--- src/rtl/frame_sched_pkg.sv ---
// Shared types and sizing for the frame request scheduler.
package frame_sched_pkg;

  localparam int PERIOD_W = 24;  // period, timeout and their counters
  localparam int FRAME_W  = 16;  // frame count and frames_done

  localparam int unsigned PERIOD_MIN_DEF    = 16;
  localparam int unsigned REQ_PULSE_LEN_DEF = 11;

  // One-hot scheduler states
  typedef enum logic [3:0] {
    ST_IDLE      = 4'b0001,
    ST_REQ       = 4'b0010,
    ST_WAIT_DONE = 4'b0100,
    ST_HOLDOFF   = 4'b1000
  } sched_state_e;

  // Frame period is never allowed below the configured minimum spacing
  function automatic logic [PERIOD_W-1:0] clamp_period(
    input logic [PERIOD_W-1:0] req_period,
    input logic [PERIOD_W-1:0] min_period
  );
    return (req_period < min_period) ? min_period : req_period;
  endfunction

endpackage

--- src/rtl/sched_edge_det.sv ---
// Rising-edge detector: level compared with its one-cycle delayed copy.
module sched_edge_det (
  input  logic clk_rxg,
  input  logic rst_rx_n,
  input  logic sig_i,
  output logic rise_o
);

  logic sig_q;

  // Keep last cycle's level so a 0->1 change shows up for one cycle
  always_ff @(posedge clk_rxg or negedge rst_rx_n) begin
    if (!rst_rx_n) sig_q <= 1'b0;
    else           sig_q <= sig_i;
  end

  assign rise_o = sig_i & ~sig_q;

endmodule

--- src/rtl/frame_req_scheduler.sv ---
// Frame request scheduler: issues fixed-length frame_req pulses at a
// programmed period, counts captured frames and stops on count, abort,
// enable drop or grab timeout.
module frame_req_scheduler
  import frame_sched_pkg::*;
#(
  parameter int unsigned PERIOD_MIN    = PERIOD_MIN_DEF,
  parameter int unsigned REQ_PULSE_LEN = REQ_PULSE_LEN_DEF
) (
  input  logic                clk_rxg,
  input  logic                rst_rx_n,
  input  logic                reg_sched_enable,
  input  logic                reg_sched_abort,
  input  logic [PERIOD_W-1:0] reg_frame_period,
  input  logic [FRAME_W-1:0]  reg_frame_count,
  input  logic [PERIOD_W-1:0] reg_grab_timeout,
  input  logic                training_done,
  input  logic                grab_done,
  output logic                frame_req,
  output logic [FRAME_W-1:0]  frames_done,
  output logic                sched_busy,
  output logic                sched_complete,
  output logic                sched_timeout
);

  localparam int PULSE_W = (REQ_PULSE_LEN > 1) ? $clog2(REQ_PULSE_LEN) : 1;
  localparam logic [PULSE_W-1:0]  PULSE_LAST = PULSE_W'(REQ_PULSE_LEN - 1);
  localparam logic [PERIOD_W-1:0] PERIOD_MIN_V = PERIOD_W'(PERIOD_MIN);
  localparam logic [PERIOD_W-1:0] ONE_P = PERIOD_W'(1);
  localparam logic [FRAME_W-1:0]  ONE_F = FRAME_W'(1);

  sched_state_e        state_q;
  logic                frame_req_q, busy_q, complete_q, timeout_q;
  logic [FRAME_W-1:0]  frames_done_q, count_q;
  logic [PERIOD_W-1:0] period_q, tmo_q, period_cnt_q, tmo_cnt_q;
  logic [PULSE_W-1:0]  pulse_cnt_q;
  logic                grab_seen_q;  // grab_done already arrived during REQ
  logic                armed_q;      // blocks a start on the first cycle out of reset
  logic                en_rise, abort_rise;

  sched_edge_det u_en_edge (
    .clk_rxg  (clk_rxg),
    .rst_rx_n (rst_rx_n),
    .sig_i    (reg_sched_enable),
    .rise_o   (en_rise)
  );

  sched_edge_det u_abort_edge (
    .clk_rxg  (clk_rxg),
    .rst_rx_n (rst_rx_n),
    .sig_i    (reg_sched_abort),
    .rise_o   (abort_rise)
  );

  // Scheduler FSM with its counters and registered outputs
  always_ff @(posedge clk_rxg or negedge rst_rx_n) begin
    if (!rst_rx_n) begin
      state_q       <= ST_IDLE;
      frame_req_q   <= 1'b0;
      busy_q        <= 1'b0;
      complete_q    <= 1'b0;
      timeout_q     <= 1'b0;
      frames_done_q <= '0;
      count_q       <= '0;
      period_q      <= '0;
      tmo_q         <= '0;
      period_cnt_q  <= '0;
      tmo_cnt_q     <= '0;
      pulse_cnt_q   <= '0;
      grab_seen_q   <= 1'b0;
      armed_q       <= 1'b0;
    end else begin
      armed_q    <= 1'b1;
      complete_q <= 1'b0;
      // Free-running saturating counters; REQ entry below overrides with 0
      if (period_cnt_q != '1) period_cnt_q <= period_cnt_q + ONE_P;
      if (tmo_cnt_q != '1)    tmo_cnt_q    <= tmo_cnt_q + ONE_P;

      if (abort_rise) begin
        // Abort beats everything, including a coincident grab_done
        state_q     <= ST_IDLE;
        frame_req_q <= 1'b0;
        busy_q      <= 1'b0;
      end else begin
        case (state_q)
          ST_IDLE: begin
            if (en_rise && training_done && armed_q) begin
              period_q      <= clamp_period(reg_frame_period, PERIOD_MIN_V);
              count_q       <= reg_frame_count;
              tmo_q         <= reg_grab_timeout;
              frames_done_q <= '0;
              timeout_q     <= 1'b0;
              state_q       <= ST_REQ;
              frame_req_q   <= 1'b1;
              busy_q        <= 1'b1;
              period_cnt_q  <= '0;
              tmo_cnt_q     <= '0;
              pulse_cnt_q   <= '0;
              grab_seen_q   <= 1'b0;
            end
          end
          ST_REQ: begin
            if (grab_done) begin
              frames_done_q <= frames_done_q + ONE_F;
              grab_seen_q   <= 1'b1;
            end
            if (pulse_cnt_q == PULSE_LAST) begin
              frame_req_q <= 1'b0;
              state_q     <= (grab_seen_q || grab_done) ? ST_HOLDOFF : ST_WAIT_DONE;
            end else begin
              pulse_cnt_q <= pulse_cnt_q + 1'b1;
            end
          end
          ST_WAIT_DONE: begin
            if (grab_done) begin
              frames_done_q <= frames_done_q + ONE_F;
              state_q       <= ST_HOLDOFF;
            end else if (tmo_q != '0 && tmo_cnt_q >= tmo_q - ONE_P) begin
              timeout_q <= 1'b1;
              state_q   <= ST_IDLE;
              busy_q    <= 1'b0;
            end
          end
          ST_HOLDOFF: begin
            if (period_cnt_q >= period_q - ONE_P) begin
              if (count_q != '0 && frames_done_q == count_q) begin
                complete_q <= 1'b1;
                state_q    <= ST_IDLE;
                busy_q     <= 1'b0;
              end else if (!reg_sched_enable) begin
                state_q <= ST_IDLE;
                busy_q  <= 1'b0;
              end else begin
                state_q      <= ST_REQ;
                frame_req_q  <= 1'b1;
                period_cnt_q <= '0;
                tmo_cnt_q    <= '0;
                pulse_cnt_q  <= '0;
                grab_seen_q  <= 1'b0;
              end
            end
          end
          default: begin
            state_q     <= ST_IDLE;
            frame_req_q <= 1'b0;
            busy_q      <= 1'b0;
          end
        endcase
      end
    end
  end

  assign frame_req      = frame_req_q;
  assign frames_done    = frames_done_q;
  assign sched_busy     = busy_q;
  assign sched_complete = complete_q;
  assign sched_timeout  = timeout_q;

endmodule

--- config.mk ---
export PLATFORM = ihp-sg13g2
export DESIGN_NAME = frame_req_scheduler
export DESIGN_NICKNAME = d
export VERILOG_FILES = /design/src/rtl/frame_sched_pkg.sv /design/src/rtl/sched_edge_det.sv /design/src/rtl/frame_req_scheduler.sv
export SDC_FILE = /design/constraint.sdc
export NUM_CORES = 1
export LEC_CHECK = 0
export ABC_CLOCK_PERIOD_IN_PS = 3000
export BUFFER_PORTS_ARGS = -buffer_cell sg13g2_buf_1
export CORE_ASPECT_RATIO = 2
export CORE_MARGIN = 20
export CORE_UTILIZATION = 60
export CTS_BUF_LIST = sg13g2_buf_16
export DETAILED_ROUTE_END_ITERATION = 16
export PLACE_DENSITY = 0.82
export SLEW_MARGIN = 20
export SYNTH_ARGS = -nofsm -noshare
export SYNTH_HDL_FRONTEND = slang
export SYNTH_SLANG_ARGS = --single-unit
--- constraint.sdc ---
create_clock -name clk_rxg -period 3 [get_ports clk_rxg]
set_clock_uncertainty 0.05 [all_clocks]
set_input_delay 0.3 -clock clk_rxg [delete_from_list [all_inputs] [get_ports clk_rxg]]
set_output_delay 0.3 -clock clk_rxg [all_outputs]
set_load 0.05 [all_outputs]
# Word level (Yosys, flattened, before mapping)
# Cells that the tools add are included.
[totals]
ff_bits = 144
inputBits = 70
output_inout_bits = 20
wordCells = 138
[op_classes]
addsub = 6
n_lt_le_gt_ge = 3
n_eq_ne = 28
mux = 61
bitwise = 5
n_reduce_logical = 19
[op_table]
columns = ["operator", "count"]
rows = [
  ["two-way mux 24 bit", 13],
  ["case mux 24 bit (2 select lines)", 2],
  ["adder 24 x 1 -> 24 bit (second input constant)", 2],
  [">= comparator 24 bit", 2],
  ["two-way mux 4 bit", 12],
  ["inequality test 24 bit (second input constant)", 2],
  ["subtractor 24 x 1 -> 24 bit (second input constant)", 2],
  ["two-way mux 16 bit", 2],
  ["case mux 16 bit (2 select lines)", 1],
  ["< comparator 24 x 5 -> 1 bit (second input constant)", 1],
  ["nonzero test 24 bit", 1],
  ["two-way mux 1 bit", 23],
  ["inequality test 3 bit (second input constant)", 7],
  ["inequality test 2 bit (second input constant)", 10],
  ["adder 16 x 1 -> 16 bit (second input constant)", 1],
  ["equality test 16 bit", 1],
  ["case mux 4 bit (4 select lines)", 1],
  ["nonzero test 16 bit", 1],
  ["AND reduction 7 bit", 2],
  ["case mux 4 bit (3 select lines)", 1],
  ["AND reduction 6 bit", 2],
  ["equality test 4 bit (second input constant)", 2],
  ["inequality test 4 bit (second input constant)", 2],
  ["case mux 1 bit (4 select lines)", 2],
  ["other kinds (18)", 27],
]

# Longest topological paths before layout
# Gate-level depths: netlist (run 1).
[depth]
ltp_word = 7
ltp_mapped = 18
ltp_nobuf = 11

# Cells and area by module
# A second synthesis (run 1) with hierarchy kept.
[hier_totals]
hier_cells = 1102
hier_area_um2 = 16982.1
[by_module_without_submodules]
columns = ["module", "instances", "cells_per_inst", "area_each_um2", "seq_area_each_um2"]
rows = [
  ["frame_req_scheduler", 1, 1098, 16858.8, 6956.4],
  ["sched_edge_det", 2, 2, 61.7, 49.0],
]

# Worst setup path after synthesis (run 1)
# OpenSTA, ideal clock, no wires.
[synth_path]
path_kind = "reg-to-reg"
from = "register period_cnt_q[0]"
to = "register period_cnt_q[19]"
setup_ps = 121
arrival_time_ps = 2340
t_required_ps = 2829
setup_slack_ps = 488
stages_incl_launch_ff = 19
path_buffers = 7
synth_period_minus_slack_ps = 2512
cell_sequence = "dfrbpq_1 > and3_2 > buf_8 > and2_2 > buf_8 > and4_2 > and3_2 > buf_8 > and4_1 > buf_4 > and4_2 > and3_1 > buf_4 > and4_1 > buf_4 > and2_2 > nand3_1 > buf_4 > a21oi_2"
[synth_via]
elab_chain_len = 7
word_cells_on_any_way = 10
classes_between = "add/sub (1); order compare (1); eq/ne (1); mux (7)"
[synth_lines]
columns = ["item", "line", "source"]
rows = [
  ["from (decl)", "frame_req_scheduler.sv:35", "logic [PERIOD_W-1:0] period_q, tmo_q, period_cnt_q, tmo_cnt_q;"],
  ["from (signal assigned)", "frame_req_scheduler.sv:76", "if (period_cnt_q != '1) period_cnt_q <= period_cnt_q + ONE_P;"],
  ["adder 24 x 1 -> 24 bit or inequality test 24 bit (tied branches)", "frame_req_scheduler.sv:76", ""],
  ["two-way mux 24 bit", "frame_req_scheduler.sv:76", ""],
  ["two-way mux 24 bit", "frame_req_scheduler.sv:130", "end else if (!reg_sched_enable) begin"],
  ["two-way mux 24 bit", "frame_req_scheduler.sv:126", "if (count_q != '0 && frames_done_q == count_q) begin"],
  ["two-way mux 24 bit", "frame_req_scheduler.sv:125", "if (period_cnt_q >= period_q - ONE_P) begin"],
  ["case mux 24 bit (2 select lines)", "frame_req_scheduler.sv:85", "case (state_q)"],
  ["two-way mux 24 bit (*)", "frame_req_scheduler.sv:79", "if (abort_rise) begin"],
]
# Mark *: on every way between the ends. The rest lies on a longest branch, timed or not.
# A chain may end at the register's enable or synchronous reset.

# Worst setup path after layout (run 1)
[layout_path]
from = "register period_q[11]"
to = "register period_cnt_q[2]"
[layout_via]
elab_chain_len = 5
[layout_lines]
columns = ["item", "line", "source"]
rows = [
  ["from (decl)", "frame_req_scheduler.sv:35", ""],
  ["from (signal assigned)", "frame_req_scheduler.sv:88", "period_q <= clamp_period(reg_frame_period, PERIOD_MIN_V);"],
  ["subtractor 24 x 1 -> 24 bit", "frame_req_scheduler.sv:125", ""],
  [">= comparator 24 bit", "frame_req_scheduler.sv:125", ""],
  ["two-way mux 24 bit", "frame_req_scheduler.sv:125", ""],
  ["case mux 24 bit (2 select lines)", "frame_req_scheduler.sv:85", ""],
  ["two-way mux 24 bit", "frame_req_scheduler.sv:79", ""],
]
# No other way between the ends.

==> results.toml, run 1 <==
[status]
outcome = "finished with violations"
violations = "fanout limit"

[yosys]
synth_area_per_cell_um2 = 15.7
yosys-top-cells-area = "dfrbpq_1 (42%), mux2_1 (5.6%), o21ai_1 (5.2%)"
synth_ff_type = "dfrbpq_1"
synthesis.nets = 1144
ys_top_cells_by_count = "dfrbpq_1 (144), o21ai_1 (96), a21oi_1 (81)"
synthCells = 1074
yosysMostFrequentCell = "dfrbpq_1"
ys_warn_count = 1
synth_area_mm2 = 0.0168
synth_top_area_cell = "dfrbpq_1"
synth_seq_cells = 144
netlist-cell-type-count = 38
synth.yosys.seq_area_share_pct = 41.9
yosys.area.top_type_share_pct = 41.9

[power_and_ir_drop]
leakage_uw = 0.654
ir_worst_vdd_uv = 7720
powerDensity_mw_per_mm2 = 467

[clock_network]
clockBufferDepth = 3
cts_hold_buf = 0
htreeDepth = 5
cts_resized = 0
cts_buffers = 49
path_clk_slew_ns = 0.02
cts_tree = "done"
cts_setup_buffers = 0
clk_latency_ns = 0.29
clock-sinks = 144
cts-root-buf = "buf_16"

[setup_path]
r2r_start = "period_q[11]"
cp_num_buf_inv = 4
worst_r2r_path_depth = 15
critical_path_class = "register to register"
arrival_ns = 2.80
endpoint_kind = "register"
critPathSlowestCell = "or4_1"
critPathLaunchType = "register"
path_cells = "or4_1, nor4_2, nand3_1, or4_1, mux2_1, a21oi_1, and4_1, a221oi_1, buf_2, nand2b_1, a21oi_1, buf_2, buf_1, buf_1, a21oi_2"
r2r-end = "period_cnt_q[2]"
cp_slowest_stage_delay_ns = 0.28
crit_family = "simple AND/OR/NAND/NOR gates"
worstPathRequired_ns = 3.10
path_max_fanout = 8
r2r_slack_ns = 0.30

[layout]
num_antenna_cells = 0
area_growth_pct = 13.8
drive_above_1_share_pct = 7.90
nets = 1246

[die]
die-area_mm2 = 0.0438
fp.dieW_um = 158
boundaryPins = 90
initial_core_util_pct = 61.8
taps = 0
row_count = 61
fp.coreArea_mm2 = 0.0272
die-height_um = 277

[global_routing]
antenna_found_initial = 0
grt_usage_pct = 9.98
grt_overflow_total = 0
grt_pass1_vias = 7398
grt_max_degree = 17
grt_pass1_wl_mm = 50.1

[route]
wl_metal3_mm = 12.1
wl_metal2_mm = 17.9
drtIter0Drc = 615
routed-via-count = 8099
routed_wl_mm = 32.7
vias_per_cell = 6.81
metal4RoutedLength_mm = 2.65
drt.antenna.violating_nets = 0
wl_per_cell_um = 27.5
drt_first_pass_iters = 5
drc = 0

[sta]
min_period_ns = 2.70
finalHoldViolations = 0
grt_setup_unrepaired = "false"
fin_crit_sh_pct = 90.0
relSlewSlack_pct = 81.6
clock.fmax_ghz = 0.370
fin_ws_ns = 0.299
setup_violations = 0
drv_fanout = 1
worstMarginPinSlew_ns = 0.462
drv_slew = 0
fin_tns_setup_ns = 0

[worst_hold_path]
min_from = "reg_sched_abort"
whs_endpoint = "u_abort_edge.sig_q"
hold_path.class = "input pin to register"
hold_depth = 1

[job]
max_cap_viol_count = 0

[placed_design]
dp_worst_setup_slack_ns = 0.264
hpwl_mm = 24.4
finalWeightedCongestion = 0.525
portBuffers = 89
-- area by class of cell --
| cell class | instances | area [µm²] |
|---|---|---|
| tie cells | 1 | 7.26 |
| fillers | 1194 | 8090 |
| repair buffers | 168 | 1230 |
| clock inverters | 16 | 87.1 |
| clock buffers | 49 | 2220 |
| inverters | 50 | 272 |
| multi-input cells | 762 | 8260 |
| flip-flops and latches | 144 | 7050 |
-- cells in the final DEF, fill, tap and decap left out, drive strengths merged, types with 17 or more instances in the layout --
| master | n |
|---|---|
| nand2 | 68 |
| and3 | 18 |
| nand3 | 55 |
| xnor2 | 51 |
| o21ai | 96 |
| inv | 66 |
| xor2 | 17 |
| mux2 | 52 |
| nor3 | 33 |
| dfrbpq | 144 |
| nor4 | 24 |
| a21oi | 101 |
| a22oi | 18 |
| nor2 | 51 |
| a221oi | 20 |
| and2 | 22 |
| nand4 | 23 |
| nand2b | 23 |
| nor2b | 29 |
| buf | 217 |
-- where the power goes --
part	switching, µW	internal [µW]
Combinational	1060	821
Clock	827	2380
Sequential	484	3360
-- worst max-delay path by stage --
stage	startpoint	endpoint	slack [ns]	depth (start not counted)
floorplan	period_cnt_q[0]	period_cnt_q[19]	0.49	18
global placement	period_q[0]	period_cnt_q[0]	0.36	14
detailed placement	period_q[2]	period_cnt_q[0]	0.26	14
CTS	period_q[2]	period_cnt_q[0]	0.24	14
global route	period_q[2]	period_cnt_q[0]	0.05	15
finish	period_q[11]	period_cnt_q[2]	0.30	15
-- layer usage --
| layer | track usage [%] | up-vias | part of all wire (%) |
|---|---|---|---|
| Metal3 | 12.6 | 365 | 37 |
| Metal2 | 28.1 | 3657 | 55 |
| Metal1 | - | 4073 | - |
| Metal5 | 0 | - | 0.031 |
| Metal4 | 0.697 | 4 | 8.1 |
-- through the flow --
step	util (%)	instance area, µm²	cells	total power [µW]	hold WS, ns
floorplan	-	16800	1074	5300	0.236
finish	70.3	19100	1190	8930	0.0870
CTS	70.2	19100	1188	8920	0.0747
detailed placement	61.7	16800	1123	5660	0.253
global route	70.3	19100	1190	9290	0.0821
global placement	61.7	16800	1123	5590	0.249
-- worst register-to-register path, delay by kind of cell (launching register included) --
family | cells | stage delay, ns
DFF | 1 | 0.22
buffers and inverters | 4 | 0.65
and+or+nand+nor | 6 | 1.18
AOI/OAI and AO/OA | 4 | 0.30
muxes | 1 | 0.18
-- registers in the layout (all words and copies together) (netlist names) --
name	count
armed_q	1
count_q	16
frame_req	1
frames_done	16
grab_seen_q	1
period_cnt_q	24
period_q	24
pulse_cnt_q	4
sched_busy	1
sched_complete	1
sched_timeout	1
state_q	4
tmo_cnt_q	24
tmo_q	24
u_abort_edge.sig_q	1
u_en_edge.sig_q	1
-- kinds of logic after synthesis --
| kind of cell | share of synthesized area, % |
|---|---|
| other cells | 0.0431 |
| xor+xnor | 5.87 |
| buf+inv | 8.91 |
| mux | 5.61 |
| simple gates | 22.3 |
| compound gates | 15.3 |
| flops | 41.9 |
(Power assumes the default switching activity.)
==> inputs of run 2 (changes only) <==
--- a/config.mk
+++ b/config.mk
@@ -5,6 +5,7 @@
 export SDC_FILE = /design/constraint.sdc
 export NUM_CORES = 1
 export LEC_CHECK = 0
+export ABC_AREA = 1
 export ABC_CLOCK_PERIOD_IN_PS = 3000
 export BUFFER_PORTS_ARGS = -buffer_cell sg13g2_buf_1
 export CORE_ASPECT_RATIO = 2
@@ -12,7 +13,7 @@
 export CORE_UTILIZATION = 60
 export CTS_BUF_LIST = sg13g2_buf_16
 export DETAILED_ROUTE_END_ITERATION = 16
-export PLACE_DENSITY = 0.82
+export PLACE_DENSITY = 0.83
 export SLEW_MARGIN = 20
 export SYNTH_ARGS = -nofsm -noshare
 export SYNTH_HDL_FRONTEND = slang
==> run 2 against run 1 <==
Compared with the run above: the run still ends with fanout limit unresolved; worst setup slack worse by 0.19 ns; sequential share of layout area increased by 0.69 points; count of clock-buffer cells in the layout did not move; area after synthesis down 8.7%; critical endpoint is now state_q[1]; largest cell class is now sequential cells.
==> results.toml, run 2 <==
[setup_path]
startpoint = "period_q[1]"
arrival_ns = 3.01
r2r_start = "period_q[1]"
r2r-end = "state_q[1]"
setup.worst_path.end = "state_q[1]"
critPathLaunchType = "register"
cp_common_cell = "nor2_2"
worstPathRequired_ns = 3.11
r2r_slack_ns = 0.11
cp_slowest_stage_delay_ns = 0.19
endpoint_kind = "register"
worst_r2r_path_depth = 25
critical_path_class = "register to register"
critPathSlowestCell = "nand4_1"
path_max_fanout = 6

[die]
fp.coreArea_mm2 = 0.0252
initial_core_util_pct = 61.0
fp.dieW_um = 153
row_count = 59
die-area_mm2 = 0.0408
taps = 0
boundaryPins = 90
die-height_um = 266

[layout]
fin_util_pct = 74.7
nets = 1339
drive_above_1_share_pct = 12.2
mostFrequentLayoutCell = "buf_1"
area_growth_pct = 22.4
final_cell_mix = "buf_1 (174), inv_1 (160), nand2_1 (156), dfrbpq_1 (144), nor2_1 (123)"
num_antenna_cells = 0
final_cells = 1283

[placed_design]
portBuffers = 89
hpwl_mm = 21.1
placed_cells = 1176
finalWeightedCongestion = 0.544

[yosys]
yosys-top-cells-area = "dfrbpq_1 (46%), nand2_1 (7.7%), nor2_1 (6.2%)"
yosysMostFrequentCell = "nand2_1"
synth_area_per_cell_um2 = 14.6
synth_ff_type = "dfrbpq_1"
synthCells = 1053
synth_seq_cells = 144
synth_top_area_cell = "dfrbpq_1"
ys_warn_count = 1
ys_top_cells_by_count = "nand2_1 (163), dfrbpq_1 (144), inv_1 (144)"
synth.yosys.seq_area_share_pct = 46.0
synth_area_mm2 = 0.0154
synthesis.nets = 1123
yosys.area.top_type_share_pct = 46.0
netlist-cell-type-count = 37

[power_and_ir_drop]
leakage_uw = 0.548
ir_worst_vdd_uv = 5450
powerDensity_mw_per_mm2 = 445

[clock_network]
clock-sinks = 144
clockBufferDepth = 3
cts_hold_buf = 0
htreeDepth = 5
clk_latency_ns = 0.29
cts_buffers = 49
cts_tree = "done"
cts-root-buf = "buf_16"
path_clk_slew_ns = 0.02

[route]
drt.antenna.violating_nets = 0
wl_per_cell_um = 23.3
drtIter0Drc = 502
vias_per_cell = 6.02
routed-via-count = 7722
routed_wl_mm = 29.9
drt_first_pass_iters = 4
drc = 0

[global_routing]
grt_pass1_wl_mm = 45.9
grt_usage_pct = 9.72
grt_max_degree = 17
antenna_found_initial = 0
grt_pass1_vias = 7095
grt_overflow_total = 0

[sta]
setup_violations = 0
relSlewSlack_pct = 87.0
finalHoldViolations = 0
min_period_ns = 2.89
clock.fmax_ghz = 0.346
grt_setup_unrepaired = "true"
worstMarginPinSlew_ns = 0.325
drv_slew = 0
fin_crit_sh_pct = 96.4
drv_fanout = 1

[status]
outcome = "finished with violations"
violations = "fanout limit"

[job]
max_cap_viol_count = 0

[worst_hold_path]
min_from = "reg_sched_enable"
hold_path.class = "input pin to register"
hold_depth = 1
==> run 2: cell count changes after synthesis, moves of 16 or more <==
cell and change:
nor2_1 +82, inv_1 +94, nor2b_1 -21, a221oi_1 -19, o21ai_1 -60, and2_1 -16
buf_2 -16, buf_1 -54, nand2_1 +95, mux2_1 -33
==> run 2: per-stage QoR <==
stage	area, µm²	hold WS, ns	TNS, ns	setup slack [ns]	power [µW]
global placement	16000	0.235	0	0.113	4940
detailed placement	16000	0.239	0	0.0360	4990
finish	18800	0.0687	0	0.107	8350
floorplan	15400	0.227	0	0.356	4750
CTS	18400	0.0425	0	0.0207	8270
global route	18800	0.0355	-4.42	-0.129	8670
==> run 2: how the worst min path moves through the flow <==
stage | end | slack (ns)
2_1_floorplan | period_q[14] | 0.23
3_3_place_gp | frame_req | 0.24
3_5_place_dp | frame_req | 0.24
4_1_cts | u_abort_edge.sig_q | 0.04
5_1_grt | u_en_edge.sig_q | 0.04
6_report | u_en_edge.sig_q | 0.07
==> run 2: cell type report <==
class,count,area (µm²)
sequential,144,7050
clock inverter,16,87.1
fill,1059,6370
multi-input combinational,727,7020
timing repair buffer,194,1520
clock buffer,49,2220
inverter,152,873
tie,1,7.26
==> run 2: metal layers <==
layer   GRT usage (%)  vias up  wire (µm)
Metal1              -     3971          -
Metal2           28.5     3369      17000
Metal3           11.8      382      10400
Metal4          0.912        0       2540
Metal5              0        -          0
==> run 2: critical path: cells and delay by family (launching register included) <==
kind | cells | cell delay, ns
AOI/OAI and AO/OA | 1 | 0.08
DFF | 1 | 0.18
and+or+nand+nor | 19 | 1.87
xor gates and xnor gates | 1 | 0.16
buffers and inverters | 4 | 0.41
==> run 2: logic make-up after synthesis <==
logic type / after synthesis / share of synthesized area (%)
compound gates: 160 / 10.1
buf+inv: 181 / 8.81
flops: 144 / 46.0
mux: 20 / 2.38
other cells: 1 / 0.0473
simple gates: 482 / 26.5
xor+xnor: 65 / 6.15
==> run 2: repair_timing <==
| item | CTS | global route |
|---|---|---|
| setup buffers | 3 | 39 |
| resized for setup | 0 | 33 |
| pin swaps | 1 | 23 |
| setup endpoints to repair | 15 | 60 |
==> run 2: report_power, final <==
group	internal [µW]	switching (µW)	total [µW]
clock network	2380	831	3210
logic	629	945	1570
registers	3290	282	3570
==> inputs of run 3 (changes only) <==
--- a/config.mk
+++ b/config.mk
@@ -6,7 +6,7 @@
 export NUM_CORES = 1
 export LEC_CHECK = 0
 export ABC_AREA = 1
-export ABC_CLOCK_PERIOD_IN_PS = 3000
+export ABC_CLOCK_PERIOD_IN_PS = 3050
 export BUFFER_PORTS_ARGS = -buffer_cell sg13g2_buf_1
 export CORE_ASPECT_RATIO = 2
 export CORE_MARGIN = 20
==> constraint.sdc (replaced) <==
create_clock -name clk_rxg -period 3.05 [get_ports clk_rxg]
set_clock_uncertainty 0.05 [all_clocks]
set_input_delay 0.305 -clock clk_rxg [delete_from_list [all_inputs] [get_ports clk_rxg]]
set_output_delay 0.305 -clock clk_rxg [all_outputs]
set_load 0.05 [all_outputs]
==> run 3 against run 2 <==
Compared with the run above: the flow still finishes with violations (fanout limit); global-route usage fell by 0.16 points; utilization is 0.81 points lower; sequential power is 1% lower; largest cell class unchanged; largest power group unchanged.
==> results.toml, run 3 (synthesis results as in run 2) <==
[status]
outcome = "finished with violations"
violations = "fanout limit"

[clock_network]
clock-sinks = 144
path_clk_slew_ns = 0.02
clk_latency_ns = 0.29
htreeDepth = 5
cts-root-buf = "buf_16"
cts_buffers = 49
cts_tree = "done"
clockBufferDepth = 3

[die]
boundaryPins = 90
initial_core_util_pct = 61.0
die-height_um = 266
row_count = 59
die-area_mm2 = 0.0408
fp.dieW_um = 153
taps = 0
fp.coreArea_mm2 = 0.0252

[global_routing]
grt_max_degree = 17
antenna_found_initial = 0
grt_usage_pct = 9.55
grt_overflow_total = 0
grt_pass1_vias = 7004
grt_pass1_wl_mm = 45.2

[setup_path]
critPathLaunchType = "register"
critPathSlowestCell = "dfrbpq_1"
worstPathRequired_ns = 3.15
endpoint_kind = "register"
critical_path_class = "register to register"
cp_common_cell = "nor2_2"
crit_family = "simple AND/OR/NAND/NOR gates"
arrival_ns = 3.04
path_max_fanout = 4
cp_num_buf_inv = 7
cp_slowest_stage_delay_ns = 0.18

[route]
drtIter0Drc = 421
wl_per_cell_um = 23.1
drc = 0
routed-via-count = 7546
drt.antenna.violating_nets = 0
routed_wl_mm = 29.2
drt_first_pass_iters = 4
vias_per_cell = 5.97

[sta]
finalHoldViolations = 0
worstMarginPinSlew_ns = 0.347
setup_violations = 0
drv_slew = 0
relSlewSlack_pct = 86.2
min_period_ns = 2.94
fin_ws_ns = 0.110
drv_fanout = 1
clock.fmax_ghz = 0.340
fin_crit_sh_pct = 96.4
fin_tns_setup_ns = 0

[power_and_ir_drop]
fin_total_pwr_uw = 8170
ir_worst_vdd_uv = 5330
leakage_uw = 0.557
powerDensity_mw_per_mm2 = 440

[placed_design]
dp_worst_setup_slack_ns = 0.0432
portBuffers = 89
hpwl_mm = 21.1
finalWeightedCongestion = 0.541

[worst_hold_path]
hold_path.class = "input pin to register"

[job]
max_cap_viol_count = 0

[layout]
final_cell_mix = "inv_1 (160), nand2_1 (159), buf_1 (158), dfrbpq_1 (143), nor2_1 (126)"
nets = 1319
drive_above_1_share_pct = 11.4
area_growth_pct = 21.0
mostFrequentLayoutCell = "inv_1"
fin_util_pct = 73.9
num_antenna_cells = 0
run 3: changes by cell type in the layout (fill, tap and decap cells not counted), sizes merged:
cell,before,now
buf,243,223
run 3: per-layer routing:
metal | vias to the layer above | global-route usage [%] | routed length, µm
Metal1 | 3928 | - | -
Metal2 | 3280 | 28.0 | 17000
Metal3 | 332 | 11.8 | 10000
Metal4 | 6 | 0.638 | 2120
Metal5 | - | 0 | 25
run 3: through the flow:
stage | instance area, µm² | std cells | hold WS (ns)
floorplan | 15400 | 1053 | 0.227
global placement | 16000 | 1174 | 0.230
detailed placement | 16000 | 1174 | 0.234
CTS | 18300 | 1239 | 0.0314
global route | 18600 | 1263 | 0.0211
finish | 18600 | 1263 | 0.0657
run 3: path summary, 6_finish.rpt:
kind,slack [ns],depth (start not counted),end,startpoint
setup / recovery,0.11,28,grab_seen_q,period_q[1]
hold / removal,0.07,1,u_abort_edge.sig_q,reg_sched_abort
setup reg to reg,0.11,28,grab_seen_q,period_q[1]
hold reg to reg,0.24,2,sched_busy,sched_busy
max in group asynchronous,1.74,5,period_cnt_q[15],rst_rx_n
min in group asynchronous,0.34,1,count_q[11],rst_rx_n
run 3: what timing repair did:
action / CTS / global route
endpoints found under the hold margin: 0 / 0
pin swaps: 0 / 14
gates resized for setup: 1 / 16
hold buffers: 0 / 0
setup buffers: 0 / 24
endpoints found under the setup margin: 5 / 57
run 3: final cells by class:
class | count | area, µm²
timing repair buffer | 174 | 1360
multi-input combinational | 727 | 6980
fill | 1078 | 6570
inverter | 152 | 873
clock inverter | 16 | 87.1
clock buffer | 49 | 2220
tie | 1 | 7.26
sequential | 144 | 7060
run 3: power breakdown:
group	internal (µW)	switching (µW)	total, µW
registers	3240	281	3520
clock network	2340	806	3150
logic	604	907	1510
total	6180	1990	8170
